===== src/rtl/pc_redirect_unit_pkg.sv =====
// Shared definitions for the fetch-PC redirect unit: next-PC select codes and default vectors.
package pc_unit_pkg;

  typedef enum logic [2:0] {
    SEL_SEQ,
    SEL_HOLD,
    SEL_JUMP,
    SEL_RET,
    SEL_BRANCH,
    SEL_TRAP
  } pcSelT;

  localparam logic [31:0] DEFAULT_RESET_VEC = 32'h0000_3000;
  localparam logic [31:0] DEFAULT_TRAP_VEC  = 32'h0000_4180;

  // Number of simultaneous branch/ret/jump requests; trap is deliberately excluded.
  function automatic logic [1:0] countRedirects(input logic branchReq,
                                                input logic retReq,
                                                input logic jumpReq);
    return 2'(branchReq) + 2'(retReq) + 2'(jumpReq);
  endfunction

endpackage


===== src/rtl/pc_redirect_unit_ras.sv =====
// Circular return-address stack; a push when full silently overwrites the oldest entry.
module pc_ras #(
  parameter int W     = 32,
  parameter int DEPTH = 4
) (
  input  logic                     Clk,
  input  logic                     PcReSet,
  input  logic                     push,
  input  logic                     pop,
  input  logic [W-1:0]             push_data,
  output logic [W-1:0]             top,
  output logic [$clog2(DEPTH):0]   count
);

  localparam int PTR_W = $clog2(DEPTH);
  localparam int CNT_W = PTR_W + 1;

  logic [W-1:0]     mem [DEPTH];
  logic [PTR_W-1:0] ptr;

  assign top = mem[ptr - PTR_W'(1)];

  // Pop takes precedence if both arrive; an empty pop leaves the stack untouched.
  always_ff @(posedge Clk) begin
    if (PcReSet) begin
      ptr   <= '0;
      count <= '0;
    end else if (pop) begin
      if (count != '0) begin
        ptr   <= ptr - PTR_W'(1);
        count <= count - CNT_W'(1);
      end
    end else if (push) begin
      ptr <= ptr + PTR_W'(1);
      if (count != CNT_W'(DEPTH)) count <= count + CNT_W'(1);
    end
  end

  always_ff @(posedge Clk) begin
    if (!PcReSet && !pop && push) mem[ptr] <= push_data;
  end

endmodule


===== src/rtl/pc_redirect_unit.sv =====
// Fetch-PC generator: prioritised redirects, return-address stack, and registered error pulses.
module pc_redirect_unit
  import pc_unit_pkg::*;
#(
  parameter int              PC_W      = 32,
  parameter logic [PC_W-1:0] RESET_VEC = PC_W'(DEFAULT_RESET_VEC),
  parameter logic [PC_W-1:0] TRAP_VEC  = PC_W'(DEFAULT_TRAP_VEC),
  parameter int              INC       = 4,
  parameter int              RAS_DEPTH = 4,
  parameter int              ALIGN_B   = 2
) (
  input  logic                         Clk,
  input  logic                         PcReSet,
  input  logic                         do_stall,
  input  logic                         trap,
  input  logic                         branch_taken,
  input  logic [PC_W-1:0]              branch_addr,
  input  logic                         jump_taken,
  input  logic [PC_W-1:0]              jump_addr,
  input  logic                         call_push,
  input  logic [PC_W-1:0]              call_ret_addr,
  input  logic                         ret_taken,
  output logic [PC_W-1:0]              PC,
  output logic [$clog2(RAS_DEPTH):0]   ras_count,
  output logic                         redirect_conflict,
  output logic                         ras_underflow,
  output logic                         misaligned
);

  localparam logic [PC_W-1:0] ALIGN_MASK = ~((PC_W'(1) << ALIGN_B) - PC_W'(1));

  pcSelT           sel;
  logic [PC_W-1:0] rawTarget;
  logic [PC_W-1:0] nextPc;
  logic [PC_W-1:0] rasTop;
  logic            rasEmpty;
  logic            isRedirect;
  logic            rasPush;
  logic            rasPop;

  assign rasEmpty = (ras_count == '0);

  always_comb begin
    sel = SEL_SEQ;
    if (trap)              sel = SEL_TRAP;
    else if (branch_taken) sel = SEL_BRANCH;
    else if (ret_taken)    sel = SEL_RET;
    else if (jump_taken)   sel = SEL_JUMP;
    else if (do_stall)     sel = SEL_HOLD;
  end

  // An empty-stack return falls back to the jump target supplied alongside it.
  always_comb begin
    rawTarget  = '0;
    isRedirect = 1'b1;
    unique case (sel)
      SEL_TRAP:   rawTarget = TRAP_VEC;
      SEL_BRANCH: rawTarget = branch_addr;
      SEL_RET:    rawTarget = rasEmpty ? jump_addr : rasTop;
      SEL_JUMP:   rawTarget = jump_addr;
      default:    isRedirect = 1'b0;
    endcase
  end

  always_comb begin
    nextPc = PC + PC_W'(INC);
    if (isRedirect)            nextPc = rawTarget & ALIGN_MASK;
    else if (sel == SEL_HOLD)  nextPc = PC;
  end

  assign rasPush = (sel == SEL_JUMP) && call_push && !PcReSet;
  assign rasPop  = (sel == SEL_RET) && !rasEmpty && !PcReSet;

  pc_ras #(
    .W     (PC_W),
    .DEPTH (RAS_DEPTH)
  ) uRas (
    .Clk       (Clk),
    .PcReSet   (PcReSet),
    .push      (rasPush),
    .pop       (rasPop),
    .push_data (call_ret_addr),
    .top       (rasTop),
    .count     (ras_count)
  );

  always_ff @(posedge Clk) begin
    if (PcReSet) begin
      PC                <= RESET_VEC;
      redirect_conflict <= 1'b0;
      ras_underflow     <= 1'b0;
      misaligned        <= 1'b0;
    end else begin
      PC                <= nextPc;
      redirect_conflict <= (countRedirects(branch_taken, ret_taken, jump_taken) >= 2'd2);
      ras_underflow     <= (sel == SEL_RET) && rasEmpty;
      misaligned        <= isRedirect && ((rawTarget & ~ALIGN_MASK) != '0);
    end
  end

endmodule


===== config.mk =====
export PLATFORM = asap7
export DESIGN_NAME = pc_redirect_unit
export DESIGN_NICKNAME = d
export VERILOG_FILES = /design/src/rtl/pc_redirect_unit_pkg.sv /design/src/rtl/pc_redirect_unit_ras.sv /design/src/rtl/pc_redirect_unit.sv
export SDC_FILE = /design/constraint.sdc
export NUM_CORES = 1
export LEC_CHECK = 0
export BUFFER_PORTS_ARGS = -buffer_cell BUFx2_ASAP7_75t_R
export CORE_UTILIZATION = 50
export CORNER = TC
export CTS_BUF_LIST = BUFx16f_ASAP7_75t_R
export CTS_CLUSTER_SIZE = 10
export DETAILED_ROUTE_END_ITERATION = 16
export PLACE_DENSITY_LB_ADDON = 0.15
export SLEW_MARGIN = 40
export SYNTH_ARGS = -nofsm -noshare
export SYNTH_HDL_FRONTEND = slang
export SYNTH_SLANG_ARGS = --single-unit

===== constraint.sdc =====
# times in ps, capacitances in fF
create_clock -name Clk -period 381 [get_ports Clk]
set_input_delay 0 -clock Clk [delete_from_list [all_inputs] [get_ports Clk]]
set_output_delay 0 -clock Clk [all_outputs]
set_load 2 [all_outputs]

==> out/metrics.yaml, run 1 <==
routing:
  first_pass_iters: 4
  drtIter0Drc: 225
  drc_errors: 0
  avgViaCountPerCell: 7.138
  ant_nets: 0
  wl_microns: 2791
  routedWlPerCell_microns: 2.015
  vias: 9886
setup_path:
  path_class: "reg -> reg"
  cp.arrival_ps: 386
  r2r_slack_ps: 47
  crit_slowest_cell: "DFFHQNx3"
  slowest_delay_ps: 68
  crit_path_frequent_cell: "BUFx2"
  crit_fanout: 61
  path_cells: "BUFx6f, NAND2x1, OA211x2, OA21x2, AO221x1, BUFx2, OR4x1, BUFx2"
  end_kind: "flop"
  worstRegToRegCells: 8
  required_ps: 433
  reg2reg_from: "uRas.ptr[1]"
  cp-start-kind: "flop"
  r2r-end: "PC[12]"
final_layout:
  multi_input_area_sq_um: 66.92
  layout_commonest_cell: "BUFx2"
  regArea_sq_um: 48.43
  final_core_util_pct: 61.86
  drive_above_1_share_pct: 44.92
  nets: 1360
  nFillCells: 1370
  layout_common_cells: "287 x BUFx2, 165 x DFFHQNx1, 120 x AO21x1, 112 x OA21x2, 104 x NAND2x1"
  area_delta_synth_final_pct: 21.77
  final_cells: 1385
  diodes: 0
timing:
  setup_slack_ps: 47.16
  max_freq_mhz: 2995
  drv_slew: 0
  finalCritPeriodShare_pct: 87.62
  clock_skew_ps: 7.565
  setup_viol: 0
  slew_headroom_pct: 52.54
  hold_violations: 0
  fin_tns_setup_ps: 0
  tightest_slew_ps: 151.9
  rsz0062_at_grt: "false"
  finalCriticalPeriod_ps: 333.8
clock_network:
  numCtsBuffers: 17
  cts-root-buf: "BUFx16f"
  path_clk_slew_ps: 13
  htree_levels: 4
  cts_tree: "done"
  cts.sink_count: 166
  worstSkewPairLatency_ps: 61
  clock_path_buffers: 2
power_and_ir_drop:
  powerDensity_mw_per_mm2: 9210
  switching_share_pct: 24.38
  power.total_mw: 1.412
  combPwrFrac_pct: 15.0
  leakagePower_nw: 152.5
  p_switching_uw: 344.1
  power.share.sequential_pct: 44.0
  ir_drop_v: 0.005689
  clkPwrFrac_pct: 41.0
  intPower_mw: 1.067
grt:
  grtUsagem4_pct: 2.520
  grt_max_degree: 64
  globalRouteOverflowTotal: 0
  grt_pass1_wl_microns: 4409
  top_usage_layer: "M2"
  m2_usage_pct: 25.89
  track_usage_pct: 10.47
  grt_pass1_vias: 9221
  m3_usage_pct: 20.10
logic_synthesis:
  netlist-cell-type-count: 34
  yosysWarnings: 1
  seq_area_frac_synth_pct: 38.46
  ys_async_sr_fraction_pct: 0
  syn-instance-count: 1008
  ys_ff_latch: 166
  synthesis.area_per_instance_sq_um: 0.1249
  syn-cell-area_sq_um: 125.9
  synthFlopType: "DFFHQNx1"
floorplan:
  die-area_sq_um: 319.2
  die_h_microns: 17.87
  core_area_sq_um: 247.8
  rows: 58
  start_util_pct: 50.80
  fp.dieW_microns: 17.87
  ioPinCount: 142
run:
  cap_violations: 0
place:
  place_ws_ps: 60.78
  dp.cells: 1205
  post-dp-hpwl_microns: 1843
  io_buffers: 139
  gp_congestion: 0.5537
hold_path:
  hold_path_startpoint: "call_ret_addr[28]"
  hold_depth: 4
  min_path_type: "in -> reg"
  min_to: "uRas.mem[2][28]"
outcome:
  status: "complete, no violations"
[synth_stat cells, types with 8 or more instances]
library cell  number  share of area (%)
AND2x2            21                1.5
AND3x1             9               0.63
AND4x1            21                1.7
AO21x1           120                8.3
AO221x1           21                2.4
AO32x1             9               0.83
BUFx2             68                3.9
DFFHQNx1         166                 38
INVx1             88                3.1
NAND2x1          104                7.2
NOR2x1            71                4.9
OA211x2           56                5.2
OA21x2           112                9.1
OAI21x1           30                2.8
OR2x2             24                1.7
OR3x1             12               0.83
OR4x1             24                1.9
XNOR2x2            8                1.0
[power by group through the flow]
stage | registers, mW | logic (mW) | clock network, mW
final | 0.621 | 0.212 | 0.578
after global routing | 0.623 | 0.223 | 0.598
after CTS | 0.622 | 0.211 | 0.583
after detailed placement | 0.634 | 0.176 | 0
after global placement | 0.635 | 0.175 | 0
after floorplan | 0.630 | 0.139 | 0
[stage by stage]
step	instance area (sq um)	hold WS [ps]
after floorplan	125.9	8.199
after detailed placement	135.2	27.03
after global placement	135.2	26.90
after CTS	153.0	0.05344
after global routing	153.3	0.4232
final	153.3	1.409
[flip-flops by register name, summed over array words and instances (netlist names)]
signal,flops
uRas.count,3
ras_underflow,1
redirect_conflict,1
misaligned,1
PC,30
uRas.mem,128
uRas.ptr,2
[cells by family after synthesis]
| family | count (synthesis) | synth area share, % |
|---|---|---|
| adder cells (fa/ha/maj) | 1 | 0.1043 |
| other | 1 | 0.03475 |
| flip-flops | 166 | 38.46 |
| AND/OR/NAND/NOR | 299 | 21.73 |
| buffers and inverters | 171 | 8.340 |
| AO/OA/AOI/OAI | 362 | 30.31 |
| XOR/XNOR | 8 | 1.019 |
[area by class of cell]
type,count,area share (%)
multi-input combinational,670,43.66
sequential,166,31.60
timing repair buffer,310,15.19
clock buffer,19,3.976
inverter,89,2.549
tap,116,2.207
clock inverter,13,0.7515
tie,2,0.05708
[repair_timing]
item / CTS / global route
endpoints found under the hold margin: 152 / 5
hold buffers: 145 / 3
setup buffers: 0 / 0
gates resized for setup: 0 / 0
[layer usage]
layer,vias to the layer above,wire (microns)
M1,3992,-
M2,5293,1193
M3,516,1274
M4,81,240
M5,2,82
M6,2,0
M7,-,0
[worst max path at each step]
stage / start / endpoint / slack, ps / cells past startpoint
after floorplan: PC[18] / PC[27] / 74 / 6
after global placement: PC[6] / PC[22] / 63 / 6
after detailed placement: PC[6] / PC[22] / 61 / 6
after CTS: uRas.count[2] / PC[12] / 52 / 7
after global routing: uRas.count[2] / PC[12] / 40 / 7
final: uRas.ptr[1] / PC[12] / 47 / 8
[critical path: cells and delay by family (launching register included)]
kind,cells,cell delay [ps]
AO/OA/AOI/OAI,3,96
buffers and inverters,3,85
flip-flops,1,68
AND/OR/NAND/NOR,2,52
No activity file was read; power rests on OpenSTA's default activity.
==> run 2, diff against run 1 <==
--- a/config.mk
+++ b/config.mk
@@ -11,6 +11,7 @@
 export CTS_BUF_LIST = BUFx16f_ASAP7_75t_R
 export CTS_CLUSTER_SIZE = 10
 export DETAILED_ROUTE_END_ITERATION = 16
+export GPL_ROUTABILITY_DRIVEN = 0
 export PLACE_DENSITY_LB_ADDON = 0.15
 export SLEW_MARGIN = 40
 export SYNTH_ARGS = -nofsm -noshare
==> constraint.sdc (replaced) <==
# times in ps, capacitances in fF
create_clock -name Clk -period 410 [get_ports Clk]
set_input_delay 0 -clock Clk [delete_from_list [all_inputs] [get_ports Clk]]
set_output_delay 0 -clock Clk [all_outputs]
set_load 2 [all_outputs]
==> run 2 against run 1 <==
  * Combinational power decreased by 7%
  * Count of clock-buffer cells in the layout unchanged
  * Worst hold slack gained 0.35 ps
  * Via count rose by 0.86%
  * Die area stayed put
  * Clock skew is 0.77 ps lower
  * Flip-flop and latch count is the same
  * Clock power is 6.9% lower
  * Sequential share of layout area is essentially flat
  * Routed wire length is 1.0% higher
  * Global-route usage grew 0.13 points
  * Maximum frequency grew 1.0%
  * Critical path type unchanged
==> out/metrics.yaml, run 2 (synthesis gave the netlist of run 1 again) <==
outcome:
  status: "complete, no violations"
timing:
  setup_viol: 0
  slew_headroom_pct: 51.81
  hold_ws_ps: 1.757
  fin_tns_setup_ps: 0
  drv_slew: 0
  max_freq_mhz: 3026
  rsz0062_at_grt: "false"
  tightest_slew_ps: 154.2
  hold_violations: 0
  clock_skew_ps: 6.791
  finalCritPeriodShare_pct: 80.59
  finalCriticalPeriod_ps: 330.4
routing:
  wl_m2_microns: 1188
  ant_nets: 0
  wl_m3_microns: 1273
  drtIter0Drc: 214
  first_pass_iters: 4
  vias: 9971
  wl_microns: 2820
  drc_errors: 0
  routedWlPerCell_microns: 2.042
  avgViaCountPerCell: 7.220
  wl_m4_microns: 282
final_layout:
  multi_input_area_sq_um: 66.92
  reg.largest.list: "uRas.mem x128, PC x30, uRas.count x3"
  layout_common_cells: "284 x BUFx2, 165 x DFFHQNx1, 120 x AO21x1, 112 x OA21x2, 104 x NAND2x1"
  largest_reg_flops: 128
  nets: 1356
  nFillCells: 1372
  final_area_sq_um: 153.1
  top_register: "uRas.mem"
  area_delta_synth_final_pct: 21.66
  drive_above_1_share_pct: 44.58
  layout_commonest_cell: "BUFx2"
  regArea_sq_um: 48.43
  diodes: 0
floorplan:
  start_util_pct: 50.80
  rows: 58
  die_h_microns: 17.87
  fp.dieW_microns: 17.87
  ioPinCount: 142
  core_area_sq_um: 247.8
  die-area_sq_um: 319.2
power_and_ir_drop:
  powerDensity_mw_per_mm2: 8574
  ir_drop_v: 0.005238
  leakagePower_nw: 152.5
  power.total_mw: 1.313
clock_network:
  htree_levels: 4
  postCtsSetupBuffers: 0
  path_clk_slew_ps: 14
  clock_path_buffers: 2
  numCtsBuffers: 17
  cts.sink_count: 166
  cts-root-buf: "BUFx16f"
  worstSkewPairLatency_ps: 61
  cts_tree: "done"
run:
  cap_violations: 0
place:
  placed_area_sq_um: 135.3
  post-dp-hpwl_microns: 1859
  io_buffers: 139
grt:
  grt_pass1_vias: 8978
  grt_pass1_wl_microns: 4452
  track_usage_pct: 10.60
  grt_max_degree: 51
  globalRouteOverflowTotal: 0
setup_path:
  crit_fanout: 50
  end_kind: "flop"
  path_cells: "INVx1, BUFx6f, OA211x2, OA21x2, AO221x1, BUFx2, OR4x1"
  crit_slowest_cell: "DFFHQNx1"
  required_ps: 460
  cp-start-kind: "flop"
  slowest_delay_ps: 79
  path_class: "reg -> reg"
  cp.arrival_ps: 380
hold_path:
  min_path_type: "in -> reg"
==> run 2: path summary, 6_finish.rpt <==
kind	from	endpoint	slack, ps	depth (start not counted)
setup / recovery	uRas.ptr[0]	PC[13]	80	7
hold / removal	branch_addr[28]	PC[28]	2	4
setup reg to reg	uRas.ptr[0]	PC[13]	80	7
hold reg to reg	uRas.mem[1][18]	uRas.mem[1][18]	64	2
==> run 2: cell type report <==
cell class	instances	share of cell area, %
Sequential cell	166	31.63
Clock buffer	19	3.980
Clock inverter	13	0.7522
Inverter	89	2.552
Multi-Input combinational cell	670	43.70
Tap cell	116	2.209
Timing Repair Buffer	306	15.12
Tie cell	2	0.05713
==> run 2: stage by stage <==
stage          utilization (%)  cells  setup slack [ps]
6_report                 61.80   1381             79.58
5_1_grt                  61.80   1381             75.33
4_1_cts                  61.75   1379             81.26
3_5_place_dp             54.61   1204             89.30
3_3_place_gp             54.61   1204             90.20
2_1_floorplan                -   1009             103.1
==> run 2: timing repair <==
action / CTS / global route
resized for setup: 0 / 0
endpoints found under the setup margin: 0 / 0
hold buffers: 143 / 2
hold endpoints to repair: 153 / 4
==> run 2: where the power goes <==
part           leakage [nW]  switching, mW  total [mW]  internal (mW)
Combinational           105         0.0765       0.197          0.121
Sequential             36.4         0.0336       0.578          0.544
Clock                  10.7          0.210       0.538          0.328
Total                   153          0.320        1.31          0.993
==> run 2: metal layers <==
layer | track usage (%) | share of wire (%) | up-vias
M3 | 19.96 | 45 | 604
M7 | 0 | 0 | -
M4 | 2.739 | 10 | 79
M2 | 26.94 | 42 | 5304
M6 | 0 | 0 | 0
M5 | 2.366 | 2.7 | 0
M1 | - | - | 3984
==> run 2: critical path, delay by kind of cell, from the launching register on <==
| family | cells | cell delay, ps |
|---|---|---|
| AO/OA/AOI/OAI | 3 | 115 |
| buffers and inverters | 3 | 77 |
| flip-flops | 1 | 79 |
| AND/OR/NAND/NOR | 1 | 36 |
==> run 3, diff against run 2 <==
==> constraint.sdc (replaced) <==
# times in ps, capacitances in fF
create_clock -name Clk -period 280 [get_ports Clk]
set_input_delay 0 -clock Clk [delete_from_list [all_inputs] [get_ports Clk]]
set_output_delay 0 -clock Clk [all_outputs]
set_load 2 [all_outputs]
==> run 3 against run 2 <==
  * The run now ends with negative setup slack unresolved
  * Critical path depth decreased by 2
  * Routed wire length rose by 2.0%
  * Flip-flop and latch count stayed put
  * Final area up 3.5%
  * Combinational power rose by 53%
  * Count of clock-buffer cells in the layout shrank 1
  * Worst setup slack got worse by 84 ps
  * Largest cell class unchanged
==> out/metrics.yaml, run 3 (synthesis gave the netlist of run 1 again) <==
outcome:
  status: "finished with violations"
  violations: "negative setup slack"
final_layout:
  top_register: "uRas.mem"
  area_delta_synth_final_pct: 25.95
  diodes: 0
  largest_reg_flops: 128
  layout_common_cells: "280 x BUFx2, 165 x DFFHQNx1, 120 x AO21x1, 112 x OA21x2, 103 x NAND2x1"
  nets: 1402
  drive_above_1_share_pct: 47.14
  layout_commonest_cell: "BUFx2"
  reg.largest.list: "uRas.mem x128, PC x30, uRas.count x3"
routing:
  vias: 10170
  first_pass_iters: 4
  wl_microns: 2876
  ant_nets: 0
  avgViaCountPerCell: 7.126
  drtIter0Drc: 225
  drc_errors: 0
  routedWlPerCell_microns: 2.015
setup_path:
  worstRegToRegCells: 5
  path_cells: "OR5x1, OR3x1, OR3x2, OA211x2, AO22x2"
  slowest_delay_ps: 59
  required_ps: 332
  r2r_slack_ps: -5
  cp-start-kind: "flop"
  end_kind: "flop"
  cp.arrival_ps: 337
  crit_slowest_cell: "OR3x2"
  cp.buffers_inverters: 0
  crit_fanout: 14
  cp.depth: 5
  path_class: "reg -> reg"
  critPathTopFamily: "simple AND/OR/NAND/NOR gates"
floorplan:
  core_area_sq_um: 247.8
  start_util_pct: 50.80
  fp.dieW_microns: 17.87
  rows: 58
  die_h_microns: 17.87
  die-area_sq_um: 319.2
  ioPinCount: 142
power_and_ir_drop:
  intPower_mw: 1.440
  power.share.sequential_pct: 43.6
  ir_drop_v: 0.008150
  clkPwrFrac_pct: 40.8
  power.total_mw: 1.925
  combPwrFrac_pct: 15.6
  p_switching_uw: 485.3
  powerDensity_mw_per_mm2: 12140
  switching_share_pct: 25.21
  leakagePower_nw: 164.9
clock_network:
  numCtsBuffers: 17
  clock_path_buffers: 2
  cts_tree: "done"
  cts-root-buf: "BUFx16f"
  cts.sink_count: 166
  path_clk_slew_ps: 13
  htree_levels: 4
  worstSkewPairLatency_ps: 61
timing:
  finalCriticalPeriod_ps: 284.7
  finalCritPeriodShare_pct: 101.7
  slew_headroom_pct: 65.49
  drv_slew: 0
  hold_violations: 0
  setup_viol: 5
  max_freq_mhz: 3513
  tightest_slew_ps: 110.4
  rsz0062_at_grt: "true"
  setup_slack_ps: -4.693
  clock_skew_ps: 7.167
place:
  place_ws_ps: -4.110
  post-dp-hpwl_microns: 1938
  io_buffers: 139
grt:
  track_usage_pct: 10.68
  grt_max_degree: 41
  grt_pass1_vias: 9305
  grt_pass1_wl_microns: 4505
  globalRouteOverflowTotal: 0
hold_path:
  min_path_type: "in -> reg"
  hold_depth: 4
run:
  cap_violations: 0
## run 3: path summary, 6_finish.rpt
kind	start	endpoint
worst min-delay path	call_ret_addr[5]	uRas.mem[2][5]
worst max register to register	PC[5]	PC[29]
worst min register to register	uRas.mem[1][15]	uRas.mem[1][15]
worst max-delay path	PC[5]	PC[29]
## run 3: cell type report
class | count | area, sq um
Clock inverter | 14 | 1.618
Tap cell | 116 | 3.383
Sequential cell | 166 | 48.43
Inverter | 89 | 3.922
Timing Repair Buffer | 352 | 28.26
Clock buffer | 18 | 5.774
Multi-Input combinational cell | 670 | 67.05
Fill cell | 1342 | 89.24
Tie cell | 2 | 0.08748
## run 3: worst min-delay path, cell delays in order
cell and delay (ps):
BUFx2 15, BUFx2 17, BUFx2 20, AO21x1 21
## run 3: power by group through the flow
stage / clock, mW / combinational (mW) / sequential [mW]
final: 0.785 / 0.301 / 0.840
after global routing: 0.809 / 0.315 / 0.842
after CTS: 0.789 / 0.296 / 0.841
after detailed placement: 0 / 0.254 / 0.859
after global placement: 0 / 0.253 / 0.859
after floorplan: 0 / 0.189 / 0.857
## run 3: through the flow
stage	TNS, ps	utilization, %	cell area [sq um]	hold WS (ps)	instances
after global placement	-3.992	56.37	139.7	27.57	1247
after detailed placement	-6.025	56.37	139.7	26.46	1247
after CTS	-0.1022	63.48	157.3	0.02234	1419
after floorplan	-141.3	-	126.1	8.199	1009
final	-17.55	63.98	158.5	0.4543	1427
after global routing	-62.79	63.98	158.5	0.03437	1427
## run 3: metal layers
layer	GRT usage, %	up-vias	wire, microns
M6	0	0	0
M2	26.84	5488	1208
M5	2.328	0	77
M1	-	4076	-
M4	2.143	84	232
M7	0	-	0
M3	20.88	521	1357
## run 3: timing repair
| item | 4_1_cts | 5_1_grt |
|---|---|---|
| hold buffers | 139 | 2 |
| endpoints found under the hold margin | 153 | 2 |
| setup endpoints to repair | 6 | 31 |
| cloned | 0 | 2 |
| pin swaps | 0 | 6 |
| setup buffers | 1 | 4 |
| resized for setup | 1 | 10 |
